### config.mk
export PLATFORM = ihp-sg13g2
export DESIGN_NAME = core_lsu_flat
export DESIGN_NICKNAME = d
export VERILOG_FILES = /design/src/rtl/core_lsu_if.sv /design/src/rtl/core_lsu.sv /design/src/flat_wrapper.sv
export SDC_FILE = /design/constraint.sdc
export NUM_CORES = 1
export LEC_CHECK = 0
export BUFFER_PORTS_ARGS = -buffer_cell sg13g2_buf_2
export CAP_MARGIN = 5
export CORE_ASPECT_RATIO = 0.5
export CORE_MARGIN = 20
export CORE_UTILIZATION = 48
export CTS_BUF_LIST = sg13g2_buf_4 sg13g2_buf_8
export CTS_CLUSTER_DIAMETER = 200
export CTS_CLUSTER_SIZE = 5
export DETAILED_ROUTE_END_ITERATION = 10
export PLACE_DENSITY = 0.82
export SYNTH_ARGS = -nofsm -noshare
export SYNTH_HDL_FRONTEND = slang
export SYNTH_SLANG_ARGS = --single-unit
### constraint.sdc
create_clock -name clk -period 2.6 [get_ports clk]
set_clock_uncertainty 0.05 [all_clocks]
set_input_delay 0.39 -clock clk [delete_from_list [all_inputs] [get_ports clk]]
set_output_delay 0.39 -clock clk [all_outputs]
set_load 0.02 [all_outputs]
### src/rtl/core_lsu_if.sv
// Word-wide memory port with req/ack handshake between the LSU (master)
// and the memory system (slave).
interface core_lsu_if;
    logic        mem_req;
    logic        mem_we;
    logic [31:0] mem_addr;
    logic [3:0]  mem_be;
    logic [31:0] mem_wdata;
    logic        mem_ack;
    logic [31:0] mem_rdata;

    modport master (
        output mem_req, mem_we, mem_addr, mem_be, mem_wdata,
        input  mem_ack, mem_rdata
    );

    modport slave (
        input  mem_req, mem_we, mem_addr, mem_be, mem_wdata,
        output mem_ack, mem_rdata
    );
endinterface

### src/rtl/core_lsu.sv
// Load/store unit: one access at a time on a word-wide req/ack memory port,
// with early misalignment rejection, request timeout and load extension.
module core_lsu #(
    parameter int unsigned TIMEOUT = 255
) (
    input  logic              clk,
    input  logic              rst,
    input  logic              start_i,
    input  logic              lb_i,
    input  logic              lh_i,
    input  logic              lw_i,
    input  logic              lbu_i,
    input  logic              lhu_i,
    input  logic              sb_i,
    input  logic              sh_i,
    input  logic              sw_i,
    input  logic              flw_i,
    input  logic              fsw_i,
    input  logic [31:0]       addr_i,
    input  logic [31:0]       wdata_i,
    output logic              busy_o,
    output logic              done_o,
    output logic              misalign_o,
    output logic              fault_o,
    output logic [31:0]       rdata_o,
    core_lsu_if.master        mem
);

    localparam logic [1:0] S_IDLE = 2'd0;
    localparam logic [1:0] S_REQ  = 2'd1;
    localparam logic [1:0] S_RESP = 2'd2;

    localparam logic [1:0] SZ_B = 2'd0;
    localparam logic [1:0] SZ_H = 2'd1;
    localparam logic [1:0] SZ_W = 2'd2;

    localparam logic [15:0] CNT_LAST = 16'(TIMEOUT - 1);

    logic [1:0]  state_q, state_d;
    logic [15:0] cnt_q, cnt_d;
    logic [1:0]  size_q, size_d;
    logic        sign_q, sign_d;
    logic [1:0]  lane_q, lane_d;
    logic        req_q, req_d;
    logic        we_q, we_d;
    logic [31:0] addr_q, addr_d;
    logic [3:0]  be_q, be_d;
    logic [31:0] wdata_q, wdata_d;
    logic [31:0] rdata_q, rdata_d;
    logic        done_q, done_d;
    logic        misalign_q, misalign_d;
    logic        fault_q, fault_d;

    logic        any_op, is_b, is_h, is_st, is_sgn, is_mis;
    logic [1:0]  size_in;
    logic [3:0]  be_in;
    logic [31:0] wdata_in;

    function automatic logic [31:0] extract(input logic [31:0] w, input logic [1:0] sz,
                                            input logic sg, input logic [1:0] ln);
        logic [7:0]  b;
        logic [15:0] h;
        b = w[{ln, 3'b000} +: 8];
        h = ln[1] ? w[31:16] : w[15:0];
        case (sz)
            SZ_B:    extract = {{24{sg & b[7]}}, b};
            SZ_H:    extract = {{16{sg & h[15]}}, h};
            default: extract = w;
        endcase
    endfunction

    assign any_op  = |{lb_i, lh_i, lw_i, lbu_i, lhu_i, sb_i, sh_i, sw_i, flw_i, fsw_i};
    assign is_b    = lb_i | lbu_i | sb_i;
    assign is_h    = lh_i | lhu_i | sh_i;
    assign is_st   = sb_i | sh_i | sw_i | fsw_i;
    assign is_sgn  = lb_i | lh_i;
    assign size_in = is_b ? SZ_B : (is_h ? SZ_H : SZ_W);
    assign is_mis  = is_h ? addr_i[0] : (!is_b && (addr_i[1:0] != 2'b00));

    always_comb begin
        be_in    = 4'b1111;
        wdata_in = wdata_i;
        case (size_in)
            SZ_B: begin
                be_in    = 4'b0001 << addr_i[1:0];
                wdata_in = {4{wdata_i[7:0]}};
            end
            SZ_H: begin
                be_in    = 4'b0011 << addr_i[1:0];
                wdata_in = {2{wdata_i[15:0]}};
            end
            default: ;
        endcase
    end

    always_comb begin
        // NOTE: every next-state signal gets a default first so no path can infer a latch.
        state_d    = state_q;
        cnt_d      = cnt_q;
        size_d     = size_q;
        sign_d     = sign_q;
        lane_d     = lane_q;
        req_d      = req_q;
        we_d       = we_q;
        addr_d     = addr_q;
        be_d       = be_q;
        wdata_d    = wdata_q;
        rdata_d    = rdata_q;
        done_d     = 1'b0;
        misalign_d = 1'b0;
        fault_d    = 1'b0;

        case (state_q)
            S_IDLE: begin
                if (start_i && any_op) begin
                    size_d = size_in;
                    sign_d = is_sgn;
                    lane_d = addr_i[1:0];
                    if (is_mis) begin
                        state_d    = S_RESP;
                        done_d     = 1'b1;
                        misalign_d = 1'b1;
                    end else begin
                        state_d = S_REQ;
                        req_d   = 1'b1;
                        we_d    = is_st;
                        addr_d  = {addr_i[31:2], 2'b00};
                        be_d    = be_in;
                        wdata_d = wdata_in;
                        cnt_d   = 16'd0;
                    end
                end
            end
            S_REQ: begin
                // An ack in the expiry cycle wins over the timeout.
                if (mem.mem_ack) begin
                    req_d   = 1'b0;
                    state_d = S_RESP;
                    done_d  = 1'b1;
                    if (!we_q) rdata_d = extract(mem.mem_rdata, size_q, sign_q, lane_q);
                end else if (cnt_q == CNT_LAST) begin
                    req_d   = 1'b0;
                    state_d = S_RESP;
                    done_d  = 1'b1;
                    fault_d = 1'b1;
                end else begin
                    cnt_d = cnt_q + 16'd1;
                end
            end
            S_RESP:  state_d = S_IDLE;
            default: state_d = S_IDLE;
        endcase
    end

    // NOTE: sequential state uses non-blocking assignments so every register samples pre-edge values.
    always_ff @(posedge clk or posedge rst) begin
        if (rst) begin
            state_q    <= S_IDLE;
            cnt_q      <= '0;
            size_q     <= SZ_B;
            sign_q     <= 1'b0;
            lane_q     <= '0;
            req_q      <= 1'b0;
            we_q       <= 1'b0;
            addr_q     <= '0;
            be_q       <= '0;
            wdata_q    <= '0;
            rdata_q    <= '0;
            done_q     <= 1'b0;
            misalign_q <= 1'b0;
            fault_q    <= 1'b0;
        end else begin
            state_q    <= state_d;
            cnt_q      <= cnt_d;
            size_q     <= size_d;
            sign_q     <= sign_d;
            lane_q     <= lane_d;
            req_q      <= req_d;
            we_q       <= we_d;
            addr_q     <= addr_d;
            be_q       <= be_d;
            wdata_q    <= wdata_d;
            rdata_q    <= rdata_d;
            done_q     <= done_d;
            misalign_q <= misalign_d;
            fault_q    <= fault_d;
        end
    end

    assign busy_o        = (state_q != S_IDLE);
    assign done_o        = done_q;
    assign misalign_o    = misalign_q;
    assign fault_o       = fault_q;
    assign rdata_o       = rdata_q;
    assign mem.mem_req   = req_q;
    assign mem.mem_we    = we_q;
    assign mem.mem_addr  = addr_q;
    assign mem.mem_be    = be_q;
    assign mem.mem_wdata = wdata_q;

endmodule
### src/flat_wrapper.sv
// flat-port wrapper written by rule: the top's interface ports become plain ports
module core_lsu_flat 
#(
    parameter int unsigned TIMEOUT = 255
)
  (clk, rst, start_i, lb_i, lh_i, lw_i, lbu_i, lhu_i, sb_i, sh_i, sw_i, flw_i, fsw_i, addr_i, wdata_i, busy_o, done_o, misalign_o, fault_o, rdata_o, mem_mem_req, mem_mem_we, mem_mem_addr, mem_mem_be, mem_mem_wdata, mem_mem_ack, mem_mem_rdata);
  core_lsu_if mem_i ();
  input  logic clk;
  input  logic rst;
  input  logic start_i;
  input  logic lb_i;
  input  logic lh_i;
  input  logic lw_i;
  input  logic lbu_i;
  input  logic lhu_i;
  input  logic sb_i;
  input  logic sh_i;
  input  logic sw_i;
  input  logic flw_i;
  input  logic fsw_i;
  input  logic [31:0] addr_i;
  input  logic [31:0] wdata_i;
  output logic busy_o;
  output logic done_o;
  output logic misalign_o;
  output logic fault_o;
  output logic [31:0] rdata_o;
  output wire logic [$bits(mem_i.mem_req)-1:0] mem_mem_req;
  output wire logic [$bits(mem_i.mem_we)-1:0] mem_mem_we;
  output wire logic [$bits(mem_i.mem_addr)-1:0] mem_mem_addr;
  output wire logic [$bits(mem_i.mem_be)-1:0] mem_mem_be;
  output wire logic [$bits(mem_i.mem_wdata)-1:0] mem_mem_wdata;
  input wire logic [$bits(mem_i.mem_ack)-1:0] mem_mem_ack;
  input wire logic [$bits(mem_i.mem_rdata)-1:0] mem_mem_rdata;
  assign mem_mem_req = mem_i.mem_req;
  assign mem_mem_we = mem_i.mem_we;
  assign mem_mem_addr = mem_i.mem_addr;
  assign mem_mem_be = mem_i.mem_be;
  assign mem_mem_wdata = mem_i.mem_wdata;
  assign mem_i.mem_ack = mem_mem_ack;
  assign mem_i.mem_rdata = mem_mem_rdata;
  core_lsu #(.TIMEOUT(TIMEOUT)) u_core (.clk(clk), .rst(rst), .start_i(start_i), .lb_i(lb_i), .lh_i(lh_i), .lw_i(lw_i), .lbu_i(lbu_i), .lhu_i(lhu_i), .sb_i(sb_i), .sh_i(sh_i), .sw_i(sw_i), .flw_i(flw_i), .fsw_i(fsw_i), .addr_i(addr_i), .wdata_i(wdata_i), .busy_o(busy_o), .done_o(done_o), .misalign_o(misalign_o), .fault_o(fault_o), .rdata_o(rdata_o), .mem(mem_i));
endmodule
==> reports/results.tsv, run 1 <==
stage	metric	value	unit
global_routing	grt_max_degree	17	
drt	wl_per_cell	32.30	um
drt	initialDrtViolationCount	314	
global_routing	grt_pass1_vias	5104	
yosys	syn_inst	535	
pwr	seqPwrFrac	49.8	%
outcome	violations	max-fanout violations	
yosys	synth_cell_types	33	
yosys	ys.flop_type	dfrbpq_1	
pwr	p_clk_share	25.6	%
die	start_util	50.27	%
yosys	synthTopCellsByCount	dfrbpq_1, mux2_1, nand3_1, nand2_1, nor2_1	
timing	fmax	590.2	MHz
timing	fin_crit	1.694	ns
setup_path	cp_max_fo	8	
cts	clk_pin_slew_worst_paths	0.02	ns
drt	drtAntennaViolNets	0	
global_routing	antenna_found_initial	0	
timing	period_share	65.17	%
die	fp.dieH	146.6	um
pwr	vdd_drop_max	5132	uV
timing	slew_headroom	80.71	%
timing	finalHoldViolations	0	
global_routing	grt_pass1_wl	39.03	mm
timing	drv_slew	0	
die	std_cell_rows	27	
flow_run	maxCapViolCount	0	
drt	wl_metal3	8.843	mm
yosys	syn_area	0.01091	mm^2
timing	finalSetupTns	0	ns
yosys	synth-seq-cells	126	
outcome	status	finished, violations left	
yosys	synth_area_leaders	dfrbpq_1, mux2_1, nand3_1	
die	die_w	253.2	um
setup_path	r2r_setup_slack	0.97	ns
layout	antenna_cells	0	
cts	post-cts-setup-buffers	0	
timing	drv_fanout	1	
place	hpwl	21.39	mm
cts	holdBufCountCts	0	
cts	clockRootBuffer	buf_8	
pwr	leakage	586.2	nW
setup_path	cp-startpoint	sb_i	
global_routing	overflow	0	
drt	dr_wl_metal4	1.052	mm
yosys	avgSynthCellArea	20.39	um^2
pwr	powerDensity	558.5	mW/mm^2
pwr	power_switching	1.983	mW
hold_path	hold_class	in2reg	
yosys	yosysTopAreaCell	dfrbpq_1	
cts	clock_latency	0.30	ns
layout	final_util	64.91	%
cts	cts_sinks	126	
drt	firstDrtPassIters	5	
yosys	ys_warn_count	1	
yosys	synth_most_common_cell	dfrbpq_1	
setup_path	end_kind	register	
layout	area_growth	29.12	%
layout	nNetsFinal	928	
die	n_tap_cell	0	
place	globalplace.congestion	0.5413	
timing	worst_pin_slew	0.4837	ns
drt	vias_per_cell	6.208	
cts	cts_max_level	5	
setup_path	r2r-start	u_core.state_q[1]	
pwr	internal_power	5.883	mW
die	core_area	0.02170	mm^2
yosys	yosysSeqAreaShare	56.58	%
setup_path	cp.required	2.72	ns
cts	cts_resized	0	
timing	setup_viol_count_final	0	
pwr	total_power	7.867	mW
timing	rsz0062_at_grt	no	
pwr	comb_power_share	24.6	%
place	numPortBuffers	213	
drt	routed_wl	26.42	mm
layout	drive_above_1_share	33.13	%
global_routing	gr-usage-all-layers	9.275	%
pwr	switching_share	25.21	%
drt	vias	5078	
yosys	synth_top_area_share	56.58	%
die	boundaryPins	216	
die	dieArea	0.03712	mm^2
cts	clk_path_buf_depth	3	
drt	remaining_drc_errors	0	
drt	top_layer	Metal4	
cts	tritoncts	done	
setup_path	start_kind	input port	
setup_path	worstPathArrival	1.82	ns
drt	wl_metal2	16.53	mm
setup_path	worstSetupPathType	in2reg	
cts	cts_buffers	49	
hold_path	hp-start	addr_i[8]	
[metal layers]
metal | vias up | global-route usage [%]
Metal4 | 0 | 0.3930
Metal5 | - | 0
Metal3 | 149 | 11.34
Metal1 | 2549 | -
Metal2 | 2380 | 27.41
[flip-flops by register name, summed over array words and instances (netlist names), 2 cells and up]
register and count:
u_core.size_q 2, u_core.state_q 2, u_core.mem.mem_addr 30, u_core.lane_q 2, u_core.cnt_q 16, u_core.mem.mem_wdata 32, u_core.rdata_o 32, u_core.mem.mem_be 4
[layout by cell type, fill, tap and decap left out, types with 2 or more instances in the layout]
master / synthesis / routed
buf_8: 1 / 49
nand3b_1: 3 / 3
nor3_1: 4 / 4
nand4_1: 6 / 6
and3_1: 2 / 2
o21ai_1: 19 / 19
or2_1: 4 / 4
nor4_1: 6 / 6
a21oi_1: 14 / 14
xor2_1: 9 / 9
buf_1: 27 / 53
nand3_1: 41 / 41
a21o_1: 9 / 9
mux2_1: 101 / 101
a221oi_1: 12 / 12
nand2b_1: 6 / 6
nand2_1: 38 / 38
nor2b_1: 14 / 14
xnor2_1: 4 / 4
tielo: 1 / 2
buf_2: 5 / 217
and2_1: 8 / 8
inv_1: 18 / 19
nor2_1: 28 / 28
dfrbpq_1: 126 / 126
a22oi_1: 17 / 17
[metrics by stage]
step	hold WS, ns	setup WS, ns	instances	instance area, um^2
global placement	0.2229	0.6842	767	12920
global route	0.2075	0.8125	818	14090
floorplan	0.2117	0.8481	536	10920
finish	0.2306	0.9056	818	14090
detailed placement	0.2344	0.6331	767	12920
CTS	0.2168	0.9327	818	14090
[logic make-up after synthesis]
| kind of cell | Yosys count | synth area share [%] |
|---|---|---|
| DFF | 126 | 56.58 |
| AOI/OAI and AO/OA | 71 | 7.079 |
| and+or+nand+nor | 165 | 13.27 |
| muxes | 102 | 17.15 |
| buffers and inverters | 57 | 4.125 |
| xor gates and xnor gates | 13 | 1.730 |
| other | 1 | 0.06653 |
[worst max-delay path: stages]
cell and delay (ns):
buf_2 0.07, nor3_1 0.04, buf_1 0.15, nand2b_2 0.18, a221oi_1 0.19, buf_2 0.18, buf_1 0.22, buf_1 0.16
buf_1 0.17, nor2_1 0.07
[worst paths after layout]
check	endpoint	cells after the start
worst max-delay path	u_core.cnt_q[12]	10
worst min-delay path	u_core.mem.mem_addr[8]	2
worst max register to register	u_core.rdata_o[18]	6
worst min register to register	u_core.rdata_o[3]	2
max in group asynchronous	u_core.mem.mem_addr[6]	5
min in group asynchronous	u_core.mem.mem_addr[22]	2
[power by group through the flow]
stage | logic (mW) | clock network [mW] | registers (mW)
finish | 1.93 | 2.01 | 3.92
global route | 2.05 | 2.11 | 3.98
CTS | 1.95 | 2.02 | 3.92
detailed placement | 1.93 | 0 | 3.94
global placement | 1.89 | 0 | 3.91
floorplan | 0.730 | 0 | 4.26
[final cells by class]
cell class	instances	area, um^2
Clock inverter	2	10.89
Multi-Input combinational cell	351	4280
Sequential cell	126	6173
Clock buffer	49	1156
Fill cell	1042	7615
Tie cell	2	14.52
Inverter	18	99.79
Timing Repair Buffer	270	2353
Power figures use the tool's default switching activity.
==> run 2: changes to the inputs <==
Settings changed: ABC_AREA from default to 1, CORE_UTILIZATION 48 to 53, PLACE_DENSITY 0.82 to 0.86.
Clock period 2.6 ns to 1.6 ns, I/O delays scaled along.
==> reports/results.tsv, run 2 <==
stage	metric	value	unit	change
die	std_cell_rows	26		-3.7%
global_routing	antenna_found_initial	0		unchanged
setup_path	worstSetupPathType	reg2reg		
setup_path	cp.required	1.70	ns	-1.02 ns
cts	clockRootBuffer	buf_8		
yosys	ys.flop_type	dfrbpq_1		
pwr	powerDensity	937.0	mW/mm^2	+68%
yosys	avgSynthCellArea	16.50	um^2	-19%
drt	vias	5885		+16%
setup_path	cp_max_fo	8		unchanged
layout	antenna_cells	0		unchanged
die	fp.dieH	141.6	um	-3.4%
cts	clk_path_buf_depth	3		unchanged
yosys	yosysSeqAreaShare	56.41	%	-0.17 points
global_routing	grt_pass1_wl	41.49	mm	+6.3%
pwr	leakage	472.8	nW	-19%
drt	vias_per_cell	6.048		-2.6%
timing	worst_hold_slack	0.07527	ns	-0.1553 ns
yosys	synth_area_leaders	dfrbpq_1, nand2_1, mux2_1		
outcome	violations	max-fanout violations		
timing	fin_crit	1.392	ns	
flow_run	maxCapViolCount	0		unchanged
yosys	synthTopCellsByCount	dfrbpq_1, nand2_1, inv_1, a21oi_1, o21ai_1		
global_routing	gr-usage-all-layers	10.59	%	+1.3 points
yosys	synth_compound_area_share	13.89	%	+6.8 points
outcome	status	finished, violations left		
yosys	synth-simple-area-share	15.70	%	+2.4 points
setup_path	crit_buf_inv	2		-4
drt	routed_wl	28.18	mm	+6.7%
cts	cts_sinks	126		unchanged
die	n_tap_cell	0		unchanged
layout	final_cell_mix	buf_2, dfrbpq_1, nand2_1		
setup_path	start_kind	register		
setup_path	worstPathArrival	1.50	ns	-0.32 ns
yosys	synth_comb_area_leader	simple AND/OR/NAND/NOR gates		
global_routing	grt_max_degree	17		unchanged
cts	holdBufCountCts	0		unchanged
cts	cts_buffers	49		unchanged
pwr	total_power	13.44	mW	+71%
layout	nNetsFinal	1083		+17%
yosys	synth-seq-cells	126		unchanged
timing	rsz0062_at_grt	no		
drt	remaining_drc_errors	0		unchanged
timing	drv_slew	0		unchanged
yosys	synth_cell_types	28		-15%
layout	layout_commonest_cell	buf_2		
drt	drtAntennaViolNets	0		unchanged
die	core_area	0.01995	mm^2	-8.1%
cts	cts_max_level	5		unchanged
setup_path	slowest_stage	dfrbpq_1		
place	hpwl	22.32	mm	+4.4%
yosys	syn_area	0.01094	mm^2	+0.30%
setup_path	cpLargestDelayFamily	simple AND/OR/NAND/NOR gates		
timing	finalHoldViolations	0		unchanged
layout	drive_above_1_share	30.01	%	-3.1 points
yosys	syn_inst	663		+24%
die	die_w	243.2	um	-4.0%
die	boundaryPins	216		unchanged
yosys	synth_top_area_share	56.41	%	-0.17 points
yosys	synth_most_common_cell	dfrbpq_1		
timing	fmax	718.2	MHz	
place	globalplace.congestion	0.5302		-2.1%
timing	period_share	87.02	%	
cts	clock_latency	0.29	ns	about the same
cts	post-cts-setup-buffers	0		unchanged
global_routing	overflow	0		unchanged
cts	cts_resized	0		unchanged
layout	nFillCells	849		-19%
yosys	ys_warn_count	1		unchanged
cts	tritoncts	done		
setup_path	crit_path_frequent_cell	nand2_2		
setup_path	cp_cell_sequence	nor2_1 -> inv_1 -> nor3_2 -> nand2_2 -> nand2_2 -> buf_1 -> a21oi_1 -> nor3_1		
pwr	vdd_drop_max	7409	uV	+44%
timing	setup_viol_count_final	0		unchanged
yosys	yosysTopAreaCell	dfrbpq_1		
cts	clk_pin_slew_worst_paths	0.03	ns	about the same
yosys	synthMuxAreaShare	5.969	%	-11 points
timing	worst_pin_slew	0.2736	ns	-0.2101 ns
timing	finalSetupTns	0	ns	unchanged
layout	area_growth	31.11	%	
setup_path	max_stage_delay	0.19	ns	-0.03 ns
hold_path	hold_class	in2reg		
yosys	synth_xor_area_share	0	%	-1.7 points
die	dieArea	0.03444	mm^2	-7.2%
global_routing	grt_pass1_vias	5792		+13%
timing	slew_headroom	89.09	%	+8.4 points
drt	wl_per_cell	28.97	um	-10%
timing	drv_fanout	1		unchanged
drt	firstDrtPassIters	5		unchanged
place	numPortBuffers	213		unchanged
die	start_util	54.84	%	+4.6 points
drt	initialDrtViolationCount	509		+62%
setup_path	end_kind	register		
run 2: cell types whose count changed after synthesis, sizes merged, moves of 6 or more:
| cell | delta |
|---|---|
| nand3 | -32 |
| xor2 | -9 |
| nor2 | +18 |
| and2 | -8 |
| o21ai | +43 |
| mux2 | -65 |
| a22oi | -7 |
| nor2b | -8 |
| a21oi | +52 |
| a221oi | -6 |
| nor3 | +31 |
| nor4 | -6 |
| nand2 | +67 |
| inv | +79 |
run 2: worst paths after layout:
kind                       slack (ns)          startpoint  depth (start not counted)                  endpoint
max                              0.21   u_core.state_q[0]                          8           u_core.cnt_q[8]
min in group asynchronous        0.26                 rst                          3        u_core.rdata_o[23]
max in group asynchronous        0.90                 rst                          4  u_core.mem.mem_wdata[11]
max reg2reg                      0.21   u_core.state_q[0]                          8           u_core.cnt_q[8]
min                              0.08    mem_mem_rdata[0]                          3         u_core.rdata_o[0]
min reg2reg                      0.24  u_core.rdata_o[24]                          2        u_core.rdata_o[24]
run 2: cell families (layout without fill, tap and decap cells):
family / after synthesis / count (layout)
and+or+nand+nor: 213 / 213
AOI/OAI and AO/OA: 156 / 156
buffers and inverters: 131 / 440
DFF: 126 / 126
muxes: 36 / 36
other: 1 / 2
run 2: where the power goes:
group | switching (mW) | total (mW) | internal [mW]
logic | 2.16 | 3.58 | 1.42
clock network | 1.08 | 3.32 | 2.24
registers | 0.469 | 6.55 | 6.08
total | 3.70 | 13.4 | 9.74
run 2: metal layers:
| metal | up-vias | wire length, um | track usage (%) |
|---|---|---|---|
| Metal1 | 2893 | - | - |
| Metal2 | 2729 | 15800 | 29.08 |
| Metal3 | 261 | 10530 | 14.48 |
| Metal4 | 2 | 1854 | 0.6661 |
| Metal5 | - | 3 | 0 |
run 2: worst min-delay path, cell delays in order:
cell and delay (ns):
buf_2 0.06, nand2_1 0.04, a22oi_1 0.05
run 2: layout make-up:
| type | instances | area (um^2) | area share (%) |
|---|---|---|---|
| clock buffer | 49 | 1156 | 8.056 |
| clock inverter | 2 | 10.89 | 0.07588 |
| inverter | 97 | 535.2 | 3.731 |
| multi-input combinational | 405 | 3892 | 27.13 |
| sequential | 126 | 6173 | 43.03 |
| tie | 2 | 14.52 | 0.1012 |
| timing repair buffer | 292 | 2566 | 17.88 |
run 2: stage by stage:
stage	utilization [%]	setup slack, ns	instance area (um^2)	cells
floorplan	-	0.2926	10960	664
global placement	66.05	0.1619	13180	922
detailed placement	66.05	0.1116	13180	922
CTS	71.89	0.2471	14350	973
global route	71.89	0.1164	14350	973
finish	71.89	0.2076	14350	973
